File: config.mk
export PLATFORM = ihp-sg13g2
export DESIGN_NAME = palindrome_rr_sched
export DESIGN_NICKNAME = d
export VERILOG_FILES = /design/src/rtl/palindrome_rr_sched.sv
export SDC_FILE = /design/constraint.sdc
export NUM_CORES = 1
export LEC_CHECK = 0
export ABC_AREA = 1
export BUFFER_PORTS_ARGS = -buffer_cell sg13g2_buf_1
export CORE_MARGIN = 22
export CORE_UTILIZATION = 54
export CTS_CLUSTER_SIZE = 4
export DETAILED_ROUTE_END_ITERATION = 8
export PLACE_DENSITY_LB_ADDON = 0.3
export SYNTH_ARGS = -nofsm -noshare
export SYNTH_HDL_FRONTEND = slang
export SYNTH_SLANG_ARGS = --single-unit
File: constraint.sdc
create_clock -name clk -period 2.1 [get_ports clk]
set_clock_uncertainty 0.15 [all_clocks]
set_input_delay 0.21 -clock clk [delete_from_list [all_inputs] [get_ports clk]]
set_output_delay 0.21 -clock clk [all_outputs]
set_load 0.02 [all_outputs]
File: src/rtl/palindrome_rr_sched.sv
// Round-robin front end sharing one mirrored-bit-pair palindrome checker among
// NUM_REQ requesters; results come back tagged with the requester index.
module palindrome_rr_sched #(
  parameter int NUM_REQ = 4,
  parameter int WORD_W  = 8,
  parameter int LEN_W   = $clog2(WORD_W + 1),
  parameter int ID_W    = $clog2(NUM_REQ)
) (
  input  logic                        clk,
  input  logic                        reset,
  input  logic [NUM_REQ-1:0]          req_valid_i,
  output logic [NUM_REQ-1:0]          req_ready_o,
  input  logic [NUM_REQ*WORD_W-1:0]   req_word_i,
  input  logic [NUM_REQ*LEN_W-1:0]    req_len_i,
  output logic                        resp_valid_o,
  output logic [ID_W-1:0]             resp_id_o,
  output logic                        resp_palindrome_o,
  input  logic                        resp_ready_i,
  output logic                        busy_o
);

  typedef enum logic [1:0] {IDLE, CHECK, RESP} state_t;

  state_t            state_reg, state_next;
  logic [ID_W-1:0]   rr_ptr_reg, rr_ptr_next;
  logic [ID_W-1:0]   id_reg, id_next;
  logic [WORD_W-1:0] word_reg, word_next;
  logic [LEN_W-1:0]  len_reg, len_next;
  logic [LEN_W-1:0]  idx_reg, idx_next;
  logic              result_reg, result_next;

  // Rotate the valid vector so that bit 0 is the requester at rr_ptr.
  logic [2*NUM_REQ-1:0] valid_dbl;
  logic [NUM_REQ-1:0]   valid_rot;
  logic                 grant_any;
  logic [ID_W-1:0]      grant_off;
  logic [ID_W:0]        win_sum;
  logic [ID_W-1:0]      winner;
  logic                 grant_en;

  assign valid_dbl = {req_valid_i, req_valid_i} >> rr_ptr_reg;
  assign valid_rot = valid_dbl[NUM_REQ-1:0];

  always_comb begin
    grant_any = 1'b0;
    grant_off = '0;
    for (int k = NUM_REQ - 1; k >= 0; k--) begin
      if (valid_rot[k]) begin
        grant_any = 1'b1;
        grant_off = ID_W'(k);
      end
    end
  end

  assign win_sum  = {1'b0, rr_ptr_reg} + {1'b0, grant_off};
  assign winner   = (win_sum >= (ID_W+1)'(NUM_REQ)) ? ID_W'(win_sum - (ID_W+1)'(NUM_REQ))
                                                    : win_sum[ID_W-1:0];
  // Ready is suppressed during reset so no requester sees a phantom handshake.
  assign grant_en = (state_reg == IDLE) && grant_any && !reset;

  genvar gi;
  generate
    for (gi = 0; gi < NUM_REQ; gi++) begin : g_ready
      assign req_ready_o[gi] = grant_en && (winner == ID_W'(gi));
    end
  endgenerate

  logic [WORD_W-1:0] sel_word;
  logic [LEN_W-1:0]  sel_len;
  logic [LEN_W-1:0]  len_clamped;

  assign sel_word    = req_word_i[winner*WORD_W +: WORD_W];
  assign sel_len     = req_len_i[winner*LEN_W +: LEN_W];
  assign len_clamped = (sel_len > LEN_W'(WORD_W)) ? LEN_W'(WORD_W) : sel_len;

  // Mirrored pair for the current index; i < L/2 keeps L-1-i in range.
  logic [WORD_W-1:0] shift_lo, shift_hi;
  logic [LEN_W-1:0]  half_m1;
  logic              pair_match, last_pair;

  assign shift_lo   = word_reg >> idx_reg;
  assign shift_hi   = word_reg >> (len_reg - LEN_W'(1) - idx_reg);
  assign pair_match = (shift_lo[0] == shift_hi[0]);
  assign half_m1    = (len_reg >> 1) - LEN_W'(1);
  assign last_pair  = (idx_reg == half_m1);

  always_comb begin
    state_next  = state_reg;
    rr_ptr_next = rr_ptr_reg;
    id_next     = id_reg;
    word_next   = word_reg;
    len_next    = len_reg;
    idx_next    = idx_reg;
    result_next = result_reg;
    case (state_reg)
      IDLE: begin
        if (grant_en) begin
          id_next   = winner;
          word_next = sel_word;
          len_next  = len_clamped;
          idx_next  = '0;
          if (len_clamped < LEN_W'(2)) begin
            result_next = 1'b1;
            state_next  = RESP;
          end else begin
            state_next = CHECK;
          end
        end
      end
      CHECK: begin
        if (!pair_match) begin
          result_next = 1'b0;
          state_next  = RESP;
        end else if (last_pair) begin
          result_next = 1'b1;
          state_next  = RESP;
        end else begin
          idx_next = idx_reg + LEN_W'(1);
        end
      end
      RESP: begin
        if (resp_ready_i) begin
          rr_ptr_next = (id_reg == ID_W'(NUM_REQ - 1)) ? '0 : id_reg + ID_W'(1);
          state_next  = IDLE;
        end
      end
      default: state_next = IDLE;
    endcase
  end

  always_ff @(posedge clk) begin
    if (reset) begin
      state_reg  <= IDLE;
      rr_ptr_reg <= '0;
      id_reg     <= '0;
      word_reg   <= '0;
      len_reg    <= '0;
      idx_reg    <= '0;
      result_reg <= 1'b0;
    end else begin
      state_reg  <= state_next;
      rr_ptr_reg <= rr_ptr_next;
      id_reg     <= id_next;
      word_reg   <= word_next;
      len_reg    <= len_next;
      idx_reg    <= idx_next;
      result_reg <= result_next;
    end
  end

  assign resp_valid_o      = (state_reg == RESP);
  assign resp_id_o         = id_reg;
  assign resp_palindrome_o = result_reg;
  assign busy_o            = (state_reg != IDLE);

endmodule

File: ihp-sg13g2_excerpts/config.mk
# Excerpt of ihp-sg13g2/config.mk
# The design's config.mk overrides what is set with ?=.
export DONT_USE_CELLS += \
sg13g2_lgcp_1 \
sg13g2_sighold \
sg13g2_slgcp_1 \
sg13g2_dfrbp_2
export CORE_MARGIN ?= 17.5
export PLACE_DENSITY ?= 0.65
export MIN_ROUTING_LAYER    ?= Metal2
export MAX_ROUTING_LAYER    ?= Metal5
File: ihp-sg13g2_excerpts/tech.lef
# Excerpt of ihp-sg13g2/lef/sg13g2_tech.lef
LAYER Metal2
  TYPE ROUTING ;
  DIRECTION VERTICAL ;
  PITCH 0.48 ;
  WIDTH 0.20 ;
END Metal2
LAYER Metal3
  TYPE ROUTING ;
  DIRECTION HORIZONTAL ;
  PITCH 0.42 ;
  WIDTH 0.20 ;
END Metal3
LAYER Metal4
  TYPE ROUTING ;
  DIRECTION VERTICAL ;
  PITCH 0.48 ;
  WIDTH 0.20 ;
END Metal4
LAYER Metal5
  TYPE ROUTING ;
  DIRECTION HORIZONTAL ;
  PITCH 0.42 ;
  WIDTH 0.20 ;
END Metal5
# Excerpt of ihp-sg13g2/lef/sg13g2_stdcell.lef
SITE CoreSite
  CLASS CORE ;
  SIZE 0.48 BY 3.78 ;
END CoreSite
File: ihp-sg13g2_excerpts/setRC.tcl
# Excerpt of ihp-sg13g2/setRC.tcl
# Resistance in kohm and capacitance in pF, per um of wire. Final timing uses extracted values instead.
set_layer_rc -layer Metal2 -resistance 2.53519E-03 -capacitance 1.69121E-04
set_layer_rc -layer Metal3 -resistance 1.54329E-03 -capacitance 1.82832E-04
set_layer_rc -layer Metal4 -resistance 6.31424E-04 -capacitance 1.66454E-04
set_layer_rc -layer Metal5 -resistance 6.84051E-04 -capacitance 8.57431E-05
set_wire_rc -signal -resistance 2.07259E-03 -capacitance 1.73072E-04
set_wire_rc -clock -resistance 2.48603E-03 -capacitance 1.44812E-04
File: ihp-sg13g2_excerpts/cells.lib
/* Excerpt of the cell library that the flow read, with its values unchanged. Cells: for some kinds
   of gate, the type with the most total area after synthesis of run 1. It also covers part of the
   worst setup path after layout of run 1. Some of that path's arcs have their delay table, in full.
   Other cells, attributes and tables are omitted. */
/* ihp-sg13g2/lib/sg13g2_stdcell_typ_1p20V_25C.lib */
library (sg13g2_stdcell_typ_1p20V_25C) {
  delay_model : table_lookup;
  capacitive_load_unit (1,pf);
  leakage_power_unit : "1pW";
  time_unit : "1ns";
  voltage_unit : "1V";
  nom_temperature : 25;
  nom_voltage : 1.2;
  operating_conditions (sg13g2_stdcell_typ_1p20V_25C) {
    process : 1;
    temperature : 25;
    voltage : 1.2;
  }
  lu_table_template (TIMING_DELAY_7x7ds1) {
    variable_1 : input_net_transition;
    variable_2 : total_output_net_capacitance;
  }
  cell (sg13g2_dfrbpq_1) {
    area : 48.9888;
    cell_leakage_power : 510.516;
    pin (Q) {
      direction : "output";
      function : "IQ";
      max_capacitance : 0.3;
      timing () {
        related_pin : "CLK";
        timing_sense : non_unate;
        timing_type : rising_edge;
        cell_rise (TIMING_DELAY_7x7ds1) {
          index_1 ("0.0186, 0.0966, 0.174, 0.3294, 0.6408, 1.263, 2.5074");
          index_2 ("0.001, 0.0234, 0.039, 0.0648, 0.108, 0.18, 0.3");
          values ( \
            "0.156312, 0.221556, 0.264872, 0.336742, 0.456284, 0.655461, 0.98727", \
            "0.193883, 0.259702, 0.303134, 0.374646, 0.494267, 0.693571, 1.02603", \
            "0.219552, 0.28525, 0.328671, 0.400172, 0.519756, 0.718981, 1.05283", \
            "0.258003, 0.323679, 0.367198, 0.438686, 0.558207, 0.75734, 1.0894", \
            "0.313349, 0.378983, 0.422406, 0.494019, 0.613563, 0.812697, 1.14462", \
            "0.389671, 0.455303, 0.498808, 0.570266, 0.689911, 0.889149, 1.22102", \
            "0.492522, 0.55849, 0.601935, 0.673454, 0.793027, 0.992345, 1.32417" \
          );
        }
      }
    }
    pin (CLK) {
      direction : "input";
      capacitance : 0.00276968;
    }
    pin (D) {
      direction : "input";
      capacitance : 0.00141962;
    }
    pin (RESET_B) {
      direction : "input";
      capacitance : 0.00508666;
    }
    ff (IQ,IQN) {
      clear : "RESET_B'";
      clocked_on : "CLK";
      next_state : "D";
    }
  }
  cell (sg13g2_inv_4) {
    area : 10.8864;
    pin (Y) {
      direction : "output";
      function : "!(A)";
      max_capacitance : 1.2;
      timing () {
        related_pin : "A";
        timing_sense : negative_unate;
        timing_type : combinational;
        cell_rise (TIMING_DELAY_7x7ds1) {
          index_1 ("0.0186, 0.0966, 0.174, 0.3294, 0.6408, 1.263, 2.5074");
          index_2 ("0.001, 0.0936, 0.156, 0.2592, 0.432, 0.72, 1.2");
          values ( \
            "0.01671, 0.0844096, 0.127816, 0.19952, 0.319393, 0.519524, 0.852236", \
            "0.031066, 0.126824, 0.17191, 0.243966, 0.363921, 0.563875, 0.897199", \
            "0.0379709, 0.16034, 0.210845, 0.285806, 0.406411, 0.6062, 0.939507", \
            "0.0459545, 0.212193, 0.275806, 0.363018, 0.491678, 0.694287, 1.02737", \
            "0.0547583, 0.287164, 0.373185, 0.487323, 0.642389, 0.864387, 1.20605", \
            "0.0626853, 0.384039, 0.507319, 0.662527, 0.868879, 1.14411, 1.53181", \
            "0.0663318, 0.503964, 0.678712, 0.903827, 1.19042, 1.56368, 2.05668" \
          );
        }
      }
    }
    pin (A) {
      direction : "input";
      capacitance : 0.0112211;
    }
  }
  cell (sg13g2_nand2_1) {
    area : 7.2576;
    cell_leakage_power : 81.2456;
    pin (Y) {
      direction : "output";
      function : "!(A*B)";
      max_capacitance : 0.3;
    }
    pin (A) {
      direction : "input";
      capacitance : 0.00288593;
    }
    pin (B) {
      direction : "input";
      capacitance : 0.00297812;
    }
  }
  cell (sg13g2_nand2_2) {
    area : 10.8864;
    pin (Y) {
      direction : "output";
      function : "!(A*B)";
      max_capacitance : 0.6;
      timing () {
        related_pin : "A";
        timing_sense : negative_unate;
        timing_type : combinational;
        cell_rise (TIMING_DELAY_7x7ds1) {
          index_1 ("0.0186, 0.0966, 0.174, 0.3294, 0.6408, 1.263, 2.5074");
          index_2 ("0.001, 0.0468, 0.078, 0.1296, 0.216, 0.36, 0.6");
          values ( \
            "0.0204448, 0.0866931, 0.130066, 0.201709, 0.321519, 0.521535, 0.854174", \
            "0.0389719, 0.129352, 0.17423, 0.246253, 0.366263, 0.566894, 0.898911", \
            "0.0479238, 0.162963, 0.213153, 0.287989, 0.408361, 0.608127, 0.94122", \
            "0.0586559, 0.215349, 0.278572, 0.365618, 0.493871, 0.696396, 1.0294", \
            "0.0700427, 0.290943, 0.376267, 0.490198, 0.644725, 0.866484, 1.20814", \
            "0.0791267, 0.387389, 0.510154, 0.665455, 0.870482, 1.14542, 1.53377", \
            "0.0791996, 0.503868, 0.678895, 0.90381, 1.19155, 1.56492, 2.05927" \
          );
        }
      }
    }
    pin (A) {
      direction : "input";
      capacitance : 0.00559162;
    }
    pin (B) {
      direction : "input";
      capacitance : 0.00571313;
    }
  }
  cell (sg13g2_o21ai_1) {
    area : 9.072;
    cell_leakage_power : 126.64;
    pin (Y) {
      direction : "output";
      function : "!((A1+A2)*B1)";
      max_capacitance : 0.3;
    }
    pin (A1) {
      direction : "input";
      capacitance : 0.00337155;
    }
    pin (A2) {
      direction : "input";
      capacitance : 0.0033406;
    }
    pin (B1) {
      direction : "input";
      capacitance : 0.00320963;
    }
  }
}
# --- Cells and area after synthesis of run 1, for the excerpt's cell types ---
synth_cell_usage:
  columns: ["lib_cell", "count", "total_area_um2"]
  rows:
  - ["dfrbpq_1", 23, 1126.7]
  - ["nand2_1", 64, 464.5]
  - ["nand2_2", 28, 304.8]
  - ["o21ai_1", 25, 226.8]
  - ["inv_4", 4, 43.5]
  - ["types not in the excerpt (25)", 159, 1491.3]
  - ["total", 303, 3657.7]

# --- Worst setup path after layout of run 1, arc by arc ---
# Extracted parasitics: loads include the wires, and delays are computed at the effective capacitance, not at the whole load.
layout_launch:
  path_kind: "register to output"
  launch_clock_arrival_ns: 0.1874
layout_arcs:
  columns: ["lib_cell", "pins", "edge_in_out", "wire_delay_in_ns", "input_slew_ns", "fanout", "load_pF", "arc_delay_ns", "t_out_ns"]
  rows:
  - ["dfrbpq_1", "CLK->Q", "rise->rise", 0.0000, 0.0442, 8, 0.0483, 0.3026, 0.4901]
  - ["inv_4", "A->Y", "rise->fall", 0.0006, 0.2002, 8, 0.0344, 0.0842, 0.5748]
  - ["nand2_1", "B->Y", "fall->rise", 0.0004, 0.0622, 1, 0.0092, 0.0677, 0.6429]
  - ["nand2_2", "B->Y", "rise->fall", 0.0001, 0.0558, 2, 0.0118, 0.0699, 0.7128]
  - ["nor2_2", "A->Y", "fall->rise", 0.0001, 0.0524, 4, 0.0188, 0.1050, 0.8180]
  - ["nand2_2", "A->Y", "rise->fall", 0.0002, 0.0956, 2, 0.0097, 0.0713, 0.8895]
  - ["nand2_2", "A->Y", "fall->rise", 0.0000, 0.0521, 1, 0.0062, 0.0372, 0.9267]
  - ["nand2_2", "A->Y", "rise->fall", 0.0000, 0.0484, 6, 0.0310, 0.1067, 1.0334]
  - ["nand2_1", "A->Y", "fall->rise", 0.0003, 0.1045, 1, 0.0067, 0.0670, 1.1007]
  - ["nand2_2", "A->Y", "rise->fall", 0.0001, 0.0590, 5, 0.0268, 0.1011, 1.2019]
  - ["inv_4", "A->Y", "fall->rise", 0.0003, 0.0938, 3, 0.0141, 0.0440, 1.2461]
  - ["nand2_2", "A->Y", "rise->fall", 0.0001, 0.0342, 6, 0.0317, 0.1020, 1.3482]
  - ["nor2_1", "B->Y", "fall->rise", 0.0004, 0.1089, 1, 0.0033, 0.0755, 1.4241]
  - ["buf_1", "A->X", "rise->rise", 0.0000, 0.0618, 1, 0.0266, 0.1427, 1.5668]
layout_path_end:
  arrival_time_ns: 1.5674
  t_required_ns: 1.7400
  slack_ns: 0.1726

==> qor.yml, run 1 <==
timing:
  setup_violations: 0
  fmax_mhz: 519
  worst_slew_pin_slew_ps: 282
  final.setup.worst_slack_ps: 173
  slew_viol_final: 0
  fin_crit_ps: 1930
  period_share_pct: 91.8
  drv_fanout: 0
  setup-tns-final_ps: 0
  relSlewSlack_pct: 88.8
  rsz0062_at_grt: "no"
  hold_viol_final: 0
cells_and_area:
  area_delta_synth_final_pct: 18.3
  final_cell_count_no_fill: 397
  drive_gt1_share_pct: 13.4
  largest_register_ff_count: 8
  stdcell_area_um2: 4330
  nets: 453
  diodes: 0
pwr:
  irDropWorstVdd_uv: 11100
  p_int_mw: 1.28
  p_comb_share_pct: 51.8
  clockPowerShare_pct: 8.5
  swShare_pct: 40.1
  power.density_nw_per_um2: 496
  p_leak_nw: 143
  p_seq_share_pct: 39.6
  power_mw: 2.14
  p_sw_uw: 860
placement:
  dpl.hpwl_mm: 6.63
  dp_cells: 391
  dp_slack_ps: 235
  placedInstanceArea_um2: 4250
  numPortBuffers: 63
  gp_congestion: 0.560
synth:
  ys_ff_latch: 23
  synth_area_um2: 3660
  synth_cell_types: 30
  syn_inst: 303
  synth_top_area_share_pct: 30.8
  synthTopCellsByArea: "dfrbpq_1 31%, nand2_1 13%, nand2_2 8.3%, o21ai_1 6.2%, nand3_1 6.0%"
  yosysTopAreaCell: "dfrbpq_1"
  yosys_warnings: 1
  synthesis.area_per_instance_um2: 12.1
  yosysSeqAreaShare_pct: 30.8
die:
  ios: 64
  rows: 21
  nWellTaps: 0
  die-area_um2: 16000
  start_util_pct: 56.1
  core_um2: 6520
  die_h_um: 126
  dieWidth_um: 126
clock_network:
  clk_latency_ps: 190
  path_clk_slew_ps: 40
  clock-sinks: 23
  cts-root-buf: "buf_4"
  clockBufferDepth: 2
  holdBufCountCts: 0
  cts_tree: "built"
  cts_setup_buffers: 0
  cts_buffers: 5
  cts-htree-levels: 2
drt:
  metal2_length_mm: 4.07
  wl_metal3_mm: 3.41
  routedWlPerCell_um: 19.3
  drt-initial-drc-count: 54
  via_per_inst: 5.18
  drtPass1Iterations: 4
  metal4_length_um: 153
  wirelength_mm: 7.65
  dr_total_vias: 2056
  drc: 0
  ant_nets: 0
grt:
  grt_max_degree: 9
  track_usage_pct: 6.97
  gr-total-overflow: 0
  grt_pass1_vias: 2136
  antenna_found_initial: 0
  grt_pass1_wl_mm: 12.6
job:
  cap_violations: 0
worst_setup_path:
  crit_fanout: 8
  critPathKind: "register to output port"
  required_ps: 1740
  end_kind: "output port"
  worst_ep_arrival_time_ps: 1570
  start_kind: "register"
run_status:
  outcome: "finished, final reports clean"
worst_hold_path:
  hold_path.class: "input pin to register"
## through the flow
| stage | hold slack (ps) | util (%) |
|---|---|---|
| 2_1_floorplan | 110 | - |
| 3_3_place_gp | 141 | 65.2 |
| 3_5_place_dp | 144 | 65.2 |
| 4_1_cts | 82.9 | 66.4 |
| 5_1_grt | 79.5 | 66.4 |
| 6_report | 86.6 | 66.4 |
## cells by family (layout without fill, tap and decap cells)
logic type / after synthesis / count (layout) / synth area share [%]
AO/OA/AOI/OAI: 54 / 54 / 14.2
XOR/XNOR: 13 / 13 / 5.16
buffers and inverters: 43 / 115 / 8.78
flip-flops: 23 / 23 / 30.8
multiplexers: 1 / 1 / 0.496
other: 1 / 23 / 0.198
AND/OR/NAND/NOR: 168 / 168 / 40.3
## cell type report
| class | instances | area (um2) |
|---|---|---|
| tie cells | 23 | 167 |
| repair buffers | 72 | 524 |
| clock buffers | 5 | 72.6 |
| clock inverters | 1 | 5.44 |
| multi-input cells | 236 | 2200 |
| flip-flops and latches | 23 | 1130 |
| inverters | 37 | 225 |
| fillers | 399 | 2190 |
## cells in the mapped netlist
master,count
inv_4,4
nand4_1,4
nor3_2,3
nand2_1,64
nand2_2,28
inv_1,32
nor2_2,4
nor2b_2,2
nand3_1,24
and2_1,1
a221oi_1,2
nor3_1,5
dfrbpq_1,23
a21oi_1,21
buf_8,3
tiehi,1
buf_2,2
nor2b_1,7
buf_1,1
inv_2,1
nor2_1,21
nand2b_1,3
xnor2_1,9
mux2_1,1
a21o_1,1
nand2b_2,2
a21oi_2,2
a22oi_1,3
xor2_1,4
o21ai_1,25
## final timing paths
path / start / end / slack (ps) / cells after the start
min reg2reg: resp_palindrome_o$_SDFFE_PP0P_ / resp_palindrome_o$_SDFFE_PP0P_ / 150 / 2
max reg2reg: rr_ptr_reg[1]$_SDFFE_PP0P_ / state_reg[1]$_SDFFE_PP0P_ / 240 / 15
min: reset / state_reg[1]$_SDFFE_PP0P_ / 90 / 2
max: rr_ptr_reg[1]$_SDFFE_PP0P_ / req_ready_o[0] / 170 / 13
## timing repair
| item | CTS | global route |
|---|---|---|
| gates resized for setup | 0 | 1 |
| endpoints found under the setup margin | 0 | 1 |
| endpoints found under the hold margin | 0 | 0 |
## routing by layer
metal	part of all wire, %	vias up	global-route usage, %
Metal5	0.10	-	0
Metal1	-	1164	-
Metal2	53	853	17.7
Metal3	45	36	11.1
Metal4	2.0	3	0
## power groups by stage
stage	sequential [mW]	combinational, mW	clock (mW)
final	0.849	1.11	0.183
after global placement	0.855	1.09	0
after CTS	0.851	1.11	0.189
after floorplan	0.845	0.909	0
after detailed placement	0.858	1.10	0
after global routing	0.864	1.24	0.204
## worst max-delay path, cell delays in order (launching register included)
cell and delay, ps:
dfrbpq_1 300, inv_4 80, nand2_1 70, nand2_2 70
nor2_2 110, nand2_2 70, nand2_2 40, nand2_2 110
nand2_1 70, nand2_2 100, inv_4 40, nand2_2 100
nor2_1 80, buf_1 140
## cell usage in the layout, fill, tap and decap left out, drive strengths merged
cell,synthesis,layout
nand2,92,92
buf,6,77
inv,37,38
o21ai,25,25
nor2,25,25
nand3,24,24
tiehi,1,23
dfrbpq,23,23
a21oi,23,23
xnor2,9,9
nor2b,9,9
nor3,8,8
nand2b,5,5
xor2,4,4
nand4,4,4
a22oi,3,3
a221oi,2,2
mux2,1,1
a21o,1,1
and2,1,1
(Power assumes the default switching activity.)
==> run 2, diff against run 1 <==
- CORE_UTILIZATION: 54 -> 25
- CTS_BUF_LIST: not set -> sg13g2_buf_16
==> qor.yml, run 2 (synthesized netlist as in run 1, its figures left out) <==
run_status:
  outcome: "finished, final reports clean"  # unchanged
cells_and_area:
  largest_register_ff_count: 8  # unchanged
  drive_gt1_share_pct: 13.4  # unchanged
  fillers: 974  # was 399
  final_common_cell: "buf_1"  # unchanged
  final_cell_mix: "71 x buf_1, 64 x nand2_1, 33 x inv_1"  # unchanged
  diodes: 0  # unchanged
  final_core_util_pct: 31.7  # was 66.4%
  area_delta_synth_final_pct: 22.5  # was 18.3%
  stdcell_area_um2: 4480  # was 4330 um2
  nets: 453  # unchanged
timing:
  period_share_pct: 88.5  # was 91.8%
  fmax_mhz: 538  # was 519 MHz
  whs_ps: 142  # was 86.6 ps
  hold_viol_final: 0  # unchanged
  relSlewSlack_pct: 88.8  # about the same
  rsz0062_at_grt: "no"  # unchanged
  slew_viol_final: 0  # unchanged
  fin_crit_ps: 1860  # was 1930 ps
  worst_slew_pin_slew_ps: 280  # was 282 ps
  drv_fanout: 0  # unchanged
  setup_violations: 0  # unchanged
  setup-tns-final_ps: 0  # unchanged
die:
  core_um2: 14100  # was 6520 um2
  dieWidth_um: 165  # was 126 um
  rows: 31  # was 21
  ios: 64  # unchanged
  start_util_pct: 25.9  # was 56.1%
  die_h_um: 165  # was 126 um
  nWellTaps: 0  # unchanged
  die-area_um2: 27200  # was 16000 um2
clock_network:
  cts-htree-levels: 2  # unchanged
  holdBufCountCts: 0  # unchanged
  clockBufferDepth: 2  # unchanged
  cts-root-buf: "buf_16"  # was buf_4
  cts_buffers: 5  # unchanged
  cts_tree: "built"  # unchanged
  clock-sinks: 23  # unchanged
  path_clk_slew_ps: 20  # was 40 ps
  clk_latency_ps: 130  # was 190 ps
worst_setup_path:
  start_kind: "register"  # unchanged
  reg2reg_to: "state_reg[1]$_SDFFE_PP0P_"  # unchanged
  end_kind: "output port"  # unchanged
  reg2reg_setup_slack_ps: 260  # was 240 ps
  critPathKind: "register to output port"  # unchanged
  required_ps: 1740  # about the same
  r2r_cells: 16  # was 15
  r2r-start: "rr_ptr_reg[1]$_SDFFE_PP0P_"  # unchanged
  worst_ep_arrival_time_ps: 1500  # was 1570 ps
  crit_fanout: 8  # unchanged
drt:
  via_per_inst: 5.08  # was 5.18
  drt-initial-drc-count: 72  # was 54
  wirelength_mm: 8.23  # was 7.65 mm
  ant_nets: 0  # unchanged
  routedWlPerCell_um: 20.7  # was 19.3 um
  drtPass1Iterations: 4  # unchanged
  dr_total_vias: 2017  # was 2056
  drc: 0  # unchanged
grt:
  antenna_found_initial: 0  # unchanged
  grt_max_degree: 9  # unchanged
  grt_pass1_wl_mm: 13.1  # was 12.6 mm
  track_usage_pct: 4.24  # was 6.97%
  grt_pass1_vias: 2200  # was 2136
  gr-total-overflow: 0  # unchanged
pwr:
  clockPowerShare_pct: 19.9  # was 8.5%
  p_int_mw: 1.54  # was 1.28 mW
  p_comb_share_pct: 45.2  # was 51.8%
  p_sw_uw: 900  # was 860 uW
  irDropWorstVdd_uv: 4840  # was 11100 uV
  p_leak_nw: 617  # was 143 nW
  power.density_nw_per_um2: 546  # was 496 nW/um2
  p_seq_share_pct: 34.9  # was 39.6%
  swShare_pct: 36.8  # was 40.1%
placement:
  numPortBuffers: 63  # unchanged
  placedInstanceArea_um2: 4240  # was 4250 um2
  dpl.hpwl_mm: 7.08  # was 6.63 mm
  gp_congestion: 0.563  # was 0.560
worst_hold_path:
  hold_path_end: "state_reg[1]$_SDFFE_PP0P_"  # unchanged
  whs_path_depth: 2  # unchanged
  worst_hold_startpoint: "reset"  # unchanged
  hold_path.class: "input pin to register"  # unchanged
job:
  cap_violations: 0  # unchanged
run 2: cell type report:
type / count / area [um2] / area share [%]
clock buffer: 5 / 227 / 5.06
timing repair buffer: 72 / 524 / 11.7
multi-input combinational: 236 / 2200 / 49.2
inverter: 37 / 225 / 5.02
tie: 23 / 167 / 3.73
sequential: 23 / 1130 / 25.2
clock inverter: 1 / 5.44 / 0.122
run 2: power groups by stage:
stage	Clock, mW	Sequential [mW]	Combinational, mW
after global placement	0	0.858	1.11
after global routing	0.510	0.865	1.26
final	0.486	0.853	1.11
after CTS	0.493	0.856	1.12
after detailed placement	0	0.860	1.11
after floorplan	0	0.845	0.909
run 2: how the worst max path moves through the flow:
stage | slack, ps | start | to | cells after the start
2_1_floorplan | 480 | rr_ptr_reg[0]$_SDFFE_PP0P_ | req_ready_o[1] | 11
6_report | 240 | rr_ptr_reg[1]$_SDFFE_PP0P_ | req_ready_o[0] | 13
4_1_cts | 200 | rr_ptr_reg[0]$_SDFFE_PP0P_ | req_ready_o[0] | 15
5_1_grt | 30 | rr_ptr_reg[1]$_SDFFE_PP0P_ | state_reg[1]$_SDFFE_PP0P_ | 17
3_3_place_gp | 240 | req_valid_i[2] | state_reg[1]$_SDFFE_PP0P_ | 18
3_5_place_dp | 210 | req_valid_i[2] | state_reg[1]$_SDFFE_PP0P_ | 18
run 2: worst max-delay path, stage by stage (launching register included):
cell      delay, ps
dfrbpq_1        290
inv_4            90
nand2_1          60
nand2_2          60
nor2_2          110
nand2_2          80
nand2_1          50
nand2_2         110
nand2_2          50
nand2_2         100
inv_4            50
nand2_2         110
nor2_1           80
buf_1           140
run 2: per-stage QoR:
step | power, mW | worst slack, ps | std cells
finish | 2.45 | 242 | 397
global placement | 1.96 | 238 | 390
CTS | 2.47 | 198 | 396
detailed placement | 1.97 | 209 | 390
global route | 2.64 | 30.3 | 397
floorplan | 1.75 | 484 | 325
run 2: layer usage:
layer / global-route usage, % / up-vias / wire length [um]
Metal1: - / 1165 / -
Metal2: 9.75 / 844 / 4160
Metal3: 7.46 / 8 / 4000
Metal4: 0 / 0 / 72
Metal5: 0 / - / 0
run 2: repair_timing:
action                                  in CTS  in global routing
resized for setup                            0                  1
endpoints found under the setup margin       0                  3
setup buffers                                0                  1
==> run 3, diff against run 2 <==
- HOLD_SLACK_MARGIN: not set -> 0.02
- SETUP_SLACK_MARGIN: not set -> 0.4
==> qor.yml, run 3 (synthesized netlist as in run 1, its figures left out) <==
cells_and_area:
  multiInputGateArea_um2: 2260  # was 2200 um2
  final_cell_mix: "98 x buf_1, 54 x nand2_1, 38 x nand2_2"  # was 71 x buf_1, 64 x nand2_1, 33 x inv_1
  nets: 493  # was 453
  fillers: 972  # was 974
  largest_register_ff_count: 8  # unchanged
  diodes: 0  # unchanged
  drive_gt1_share_pct: 19.9  # was 13.4%
  final-seq-area_um2: 1130  # about the same
  area_delta_synth_final_pct: 33.4  # was 22.5%
  final_common_cell: "buf_1"  # unchanged
drt:
  ant_nets: 0  # unchanged
  drc: 0  # unchanged
  drt-initial-drc-count: 100  # was 72
  routedWlPerCell_um: 20.2  # was 20.7 um
  dr_total_vias: 2216  # was 2017
  drtPass1Iterations: 4  # unchanged
  wirelength_mm: 8.85  # was 8.23 mm
  via_per_inst: 5.07  # was 5.08
grt:
  track_usage_pct: 4.42  # was 4.24%
  grt_pass1_vias: 2271  # was 2200
  busiest_layer: "Metal2"  # unchanged
  use_metal2_pct: 10.6  # was 9.75%
  grt_max_degree: 9  # unchanged
  grt_util_metal3_pct: 7.47  # was 7.46%
  grt_use_metal4_pct: 0  # unchanged
  grt_pass1_wl_mm: 13.7  # was 13.1 mm
  gr-total-overflow: 0  # unchanged
  antenna_found_initial: 0  # unchanged
clock_network:
  cts-root-buf: "buf_16"  # unchanged
  path_clk_slew_ps: 20  # about the same
  clock-sinks: 23  # unchanged
  cts-htree-levels: 2  # unchanged
  holdBufCountCts: 0  # unchanged
  clockBufferDepth: 2  # unchanged
  cts_tree: "built"  # unchanged
  clk_latency_ps: 130  # about the same
  cts_buffers: 5  # unchanged
worst_setup_path:
  end_kind: "register"  # was output port
  crit_fanout: 6  # was 8
  critPathKind: "register to register"  # was register to output port
  start_kind: "register"  # unchanged
  required_ps: 1960  # was 1740 ps
  worst_ep_arrival_time_ps: 1660  # was 1500 ps
timing:
  drv_fanout: 0  # unchanged
  worst_slew_pin_slew_ps: 191  # was 280 ps
  relSlewSlack_pct: 92.4  # was 88.8%
  whs_ps: 146  # was 142 ps
  setup-tns-final_ps: 0  # unchanged
  fmax_mhz: 555  # was 538 MHz
  fin_crit_ps: 1800  # was 1860 ps
  setup_violations: 0  # unchanged
  hold_viol_final: 0  # unchanged
  slew_viol_final: 0  # unchanged
  period_share_pct: 85.8  # was 88.5%
  rsz0062_at_grt: "yes"  # was no
die:
  core_um2: 14100  # unchanged
  ios: 64  # unchanged
  nWellTaps: 0  # unchanged
  rows: 31  # unchanged
  start_util_pct: 25.9  # unchanged
  dieWidth_um: 165  # unchanged
  die-area_um2: 27200  # unchanged
  die_h_um: 165  # unchanged
placement:
  dpl.hpwl_mm: 7.08  # unchanged
  gp_congestion: 0.563  # unchanged
  numPortBuffers: 63  # unchanged
pwr:
  p_leak_nw: 594  # was 617 nW
  power.density_nw_per_um2: 546  # about the same
  irDropWorstVdd_uv: 5110  # was 4840 uV
run_status:
  outcome: "finished, final reports clean"  # unchanged
job:
  cap_violations: 0  # unchanged
worst_hold_path:
  hold_path.class: "register to register"  # was input pin to register
-- run 3: cell types whose count changed in the layout (fill, tap and decap cells not counted), sizes merged --
cell / before / now
buf: 77 / 117
-- run 3: cell type report --
type / count / area share [%]
tie: 23 / 3.42
multi-input combinational: 236 / 46.3
clock buffer: 5 / 4.65
inverter: 37 / 4.80
sequential: 23 / 23.2
clock inverter: 1 / 0.112
timing repair buffer: 112 / 17.5
-- run 3: repair_timing --
action                     4_1_cts  5_1_grt
pin swaps                        4       20
cloned                           0        0
setup endpoints to repair       22       23
setup buffers                   19       22
gates resized for setup         10       26
-- run 3: metal layers --
metal | vias to the layer above | wire (um)
Metal4 | 0 | 279
Metal3 | 44 | 4040
Metal5 | - | 0
Metal2 | 928 | 4530
Metal1 | 1244 | -
-- run 3: through the flow --
stage	cells	area (um2)	utilization, %	setup slack (ps)	power [mW]
after global routing	437	4880	34.6	140	2.87
after floorplan	325	3820	-	484	1.75
after detailed placement	390	4240	30.0	209	1.97
final	437	4880	34.6	298	2.67
after CTS	415	4640	32.9	384	2.56
after global placement	390	4240	30.0	238	1.96
-- run 3: final timing paths --
kind                                                     start                              to  slack, ps  depth (start not counted)
worst max register to register      rr_ptr_reg[0]$_SDFFE_PP0P_       state_reg[1]$_SDFFE_PP0P_        300                         19
worst max-delay path                rr_ptr_reg[0]$_SDFFE_PP0P_       state_reg[1]$_SDFFE_PP0P_        300                         19
worst min-delay path            resp_palindrome_o$_SDFFE_PP0P_  resp_palindrome_o$_SDFFE_PP0P_        150                          2
worst min register to register  resp_palindrome_o$_SDFFE_PP0P_  resp_palindrome_o$_SDFFE_PP0P_        150                          2
-- run 3: where the power goes --
group / internal, mW / switching (mW) / total (mW)
combinational: 0.555 / 0.774 / 1.33
clock: 0.348 / 0.135 / 0.484
sequential: 0.784 / 0.0688 / 0.852
total: 1.69 / 0.979 / 2.67
-- run 3: worst max-delay path, cell delays in order (launching register included) --
cell and delay (ps):
dfrbpq_2 220, inv_4 50, nand2_2 60, nand2_2 40
nand2_1 60, nand2_2 40, nand2_2 60, nand2_2 40
nand3_1 140, buf_2 120, nand2_2 40, nand2_2 90
buf_1 90, nand3_1 40, nand2_1 70, nor2_2 70
nand3_1 110, nand2_2 70, nand2_2 70, a21oi_2 60
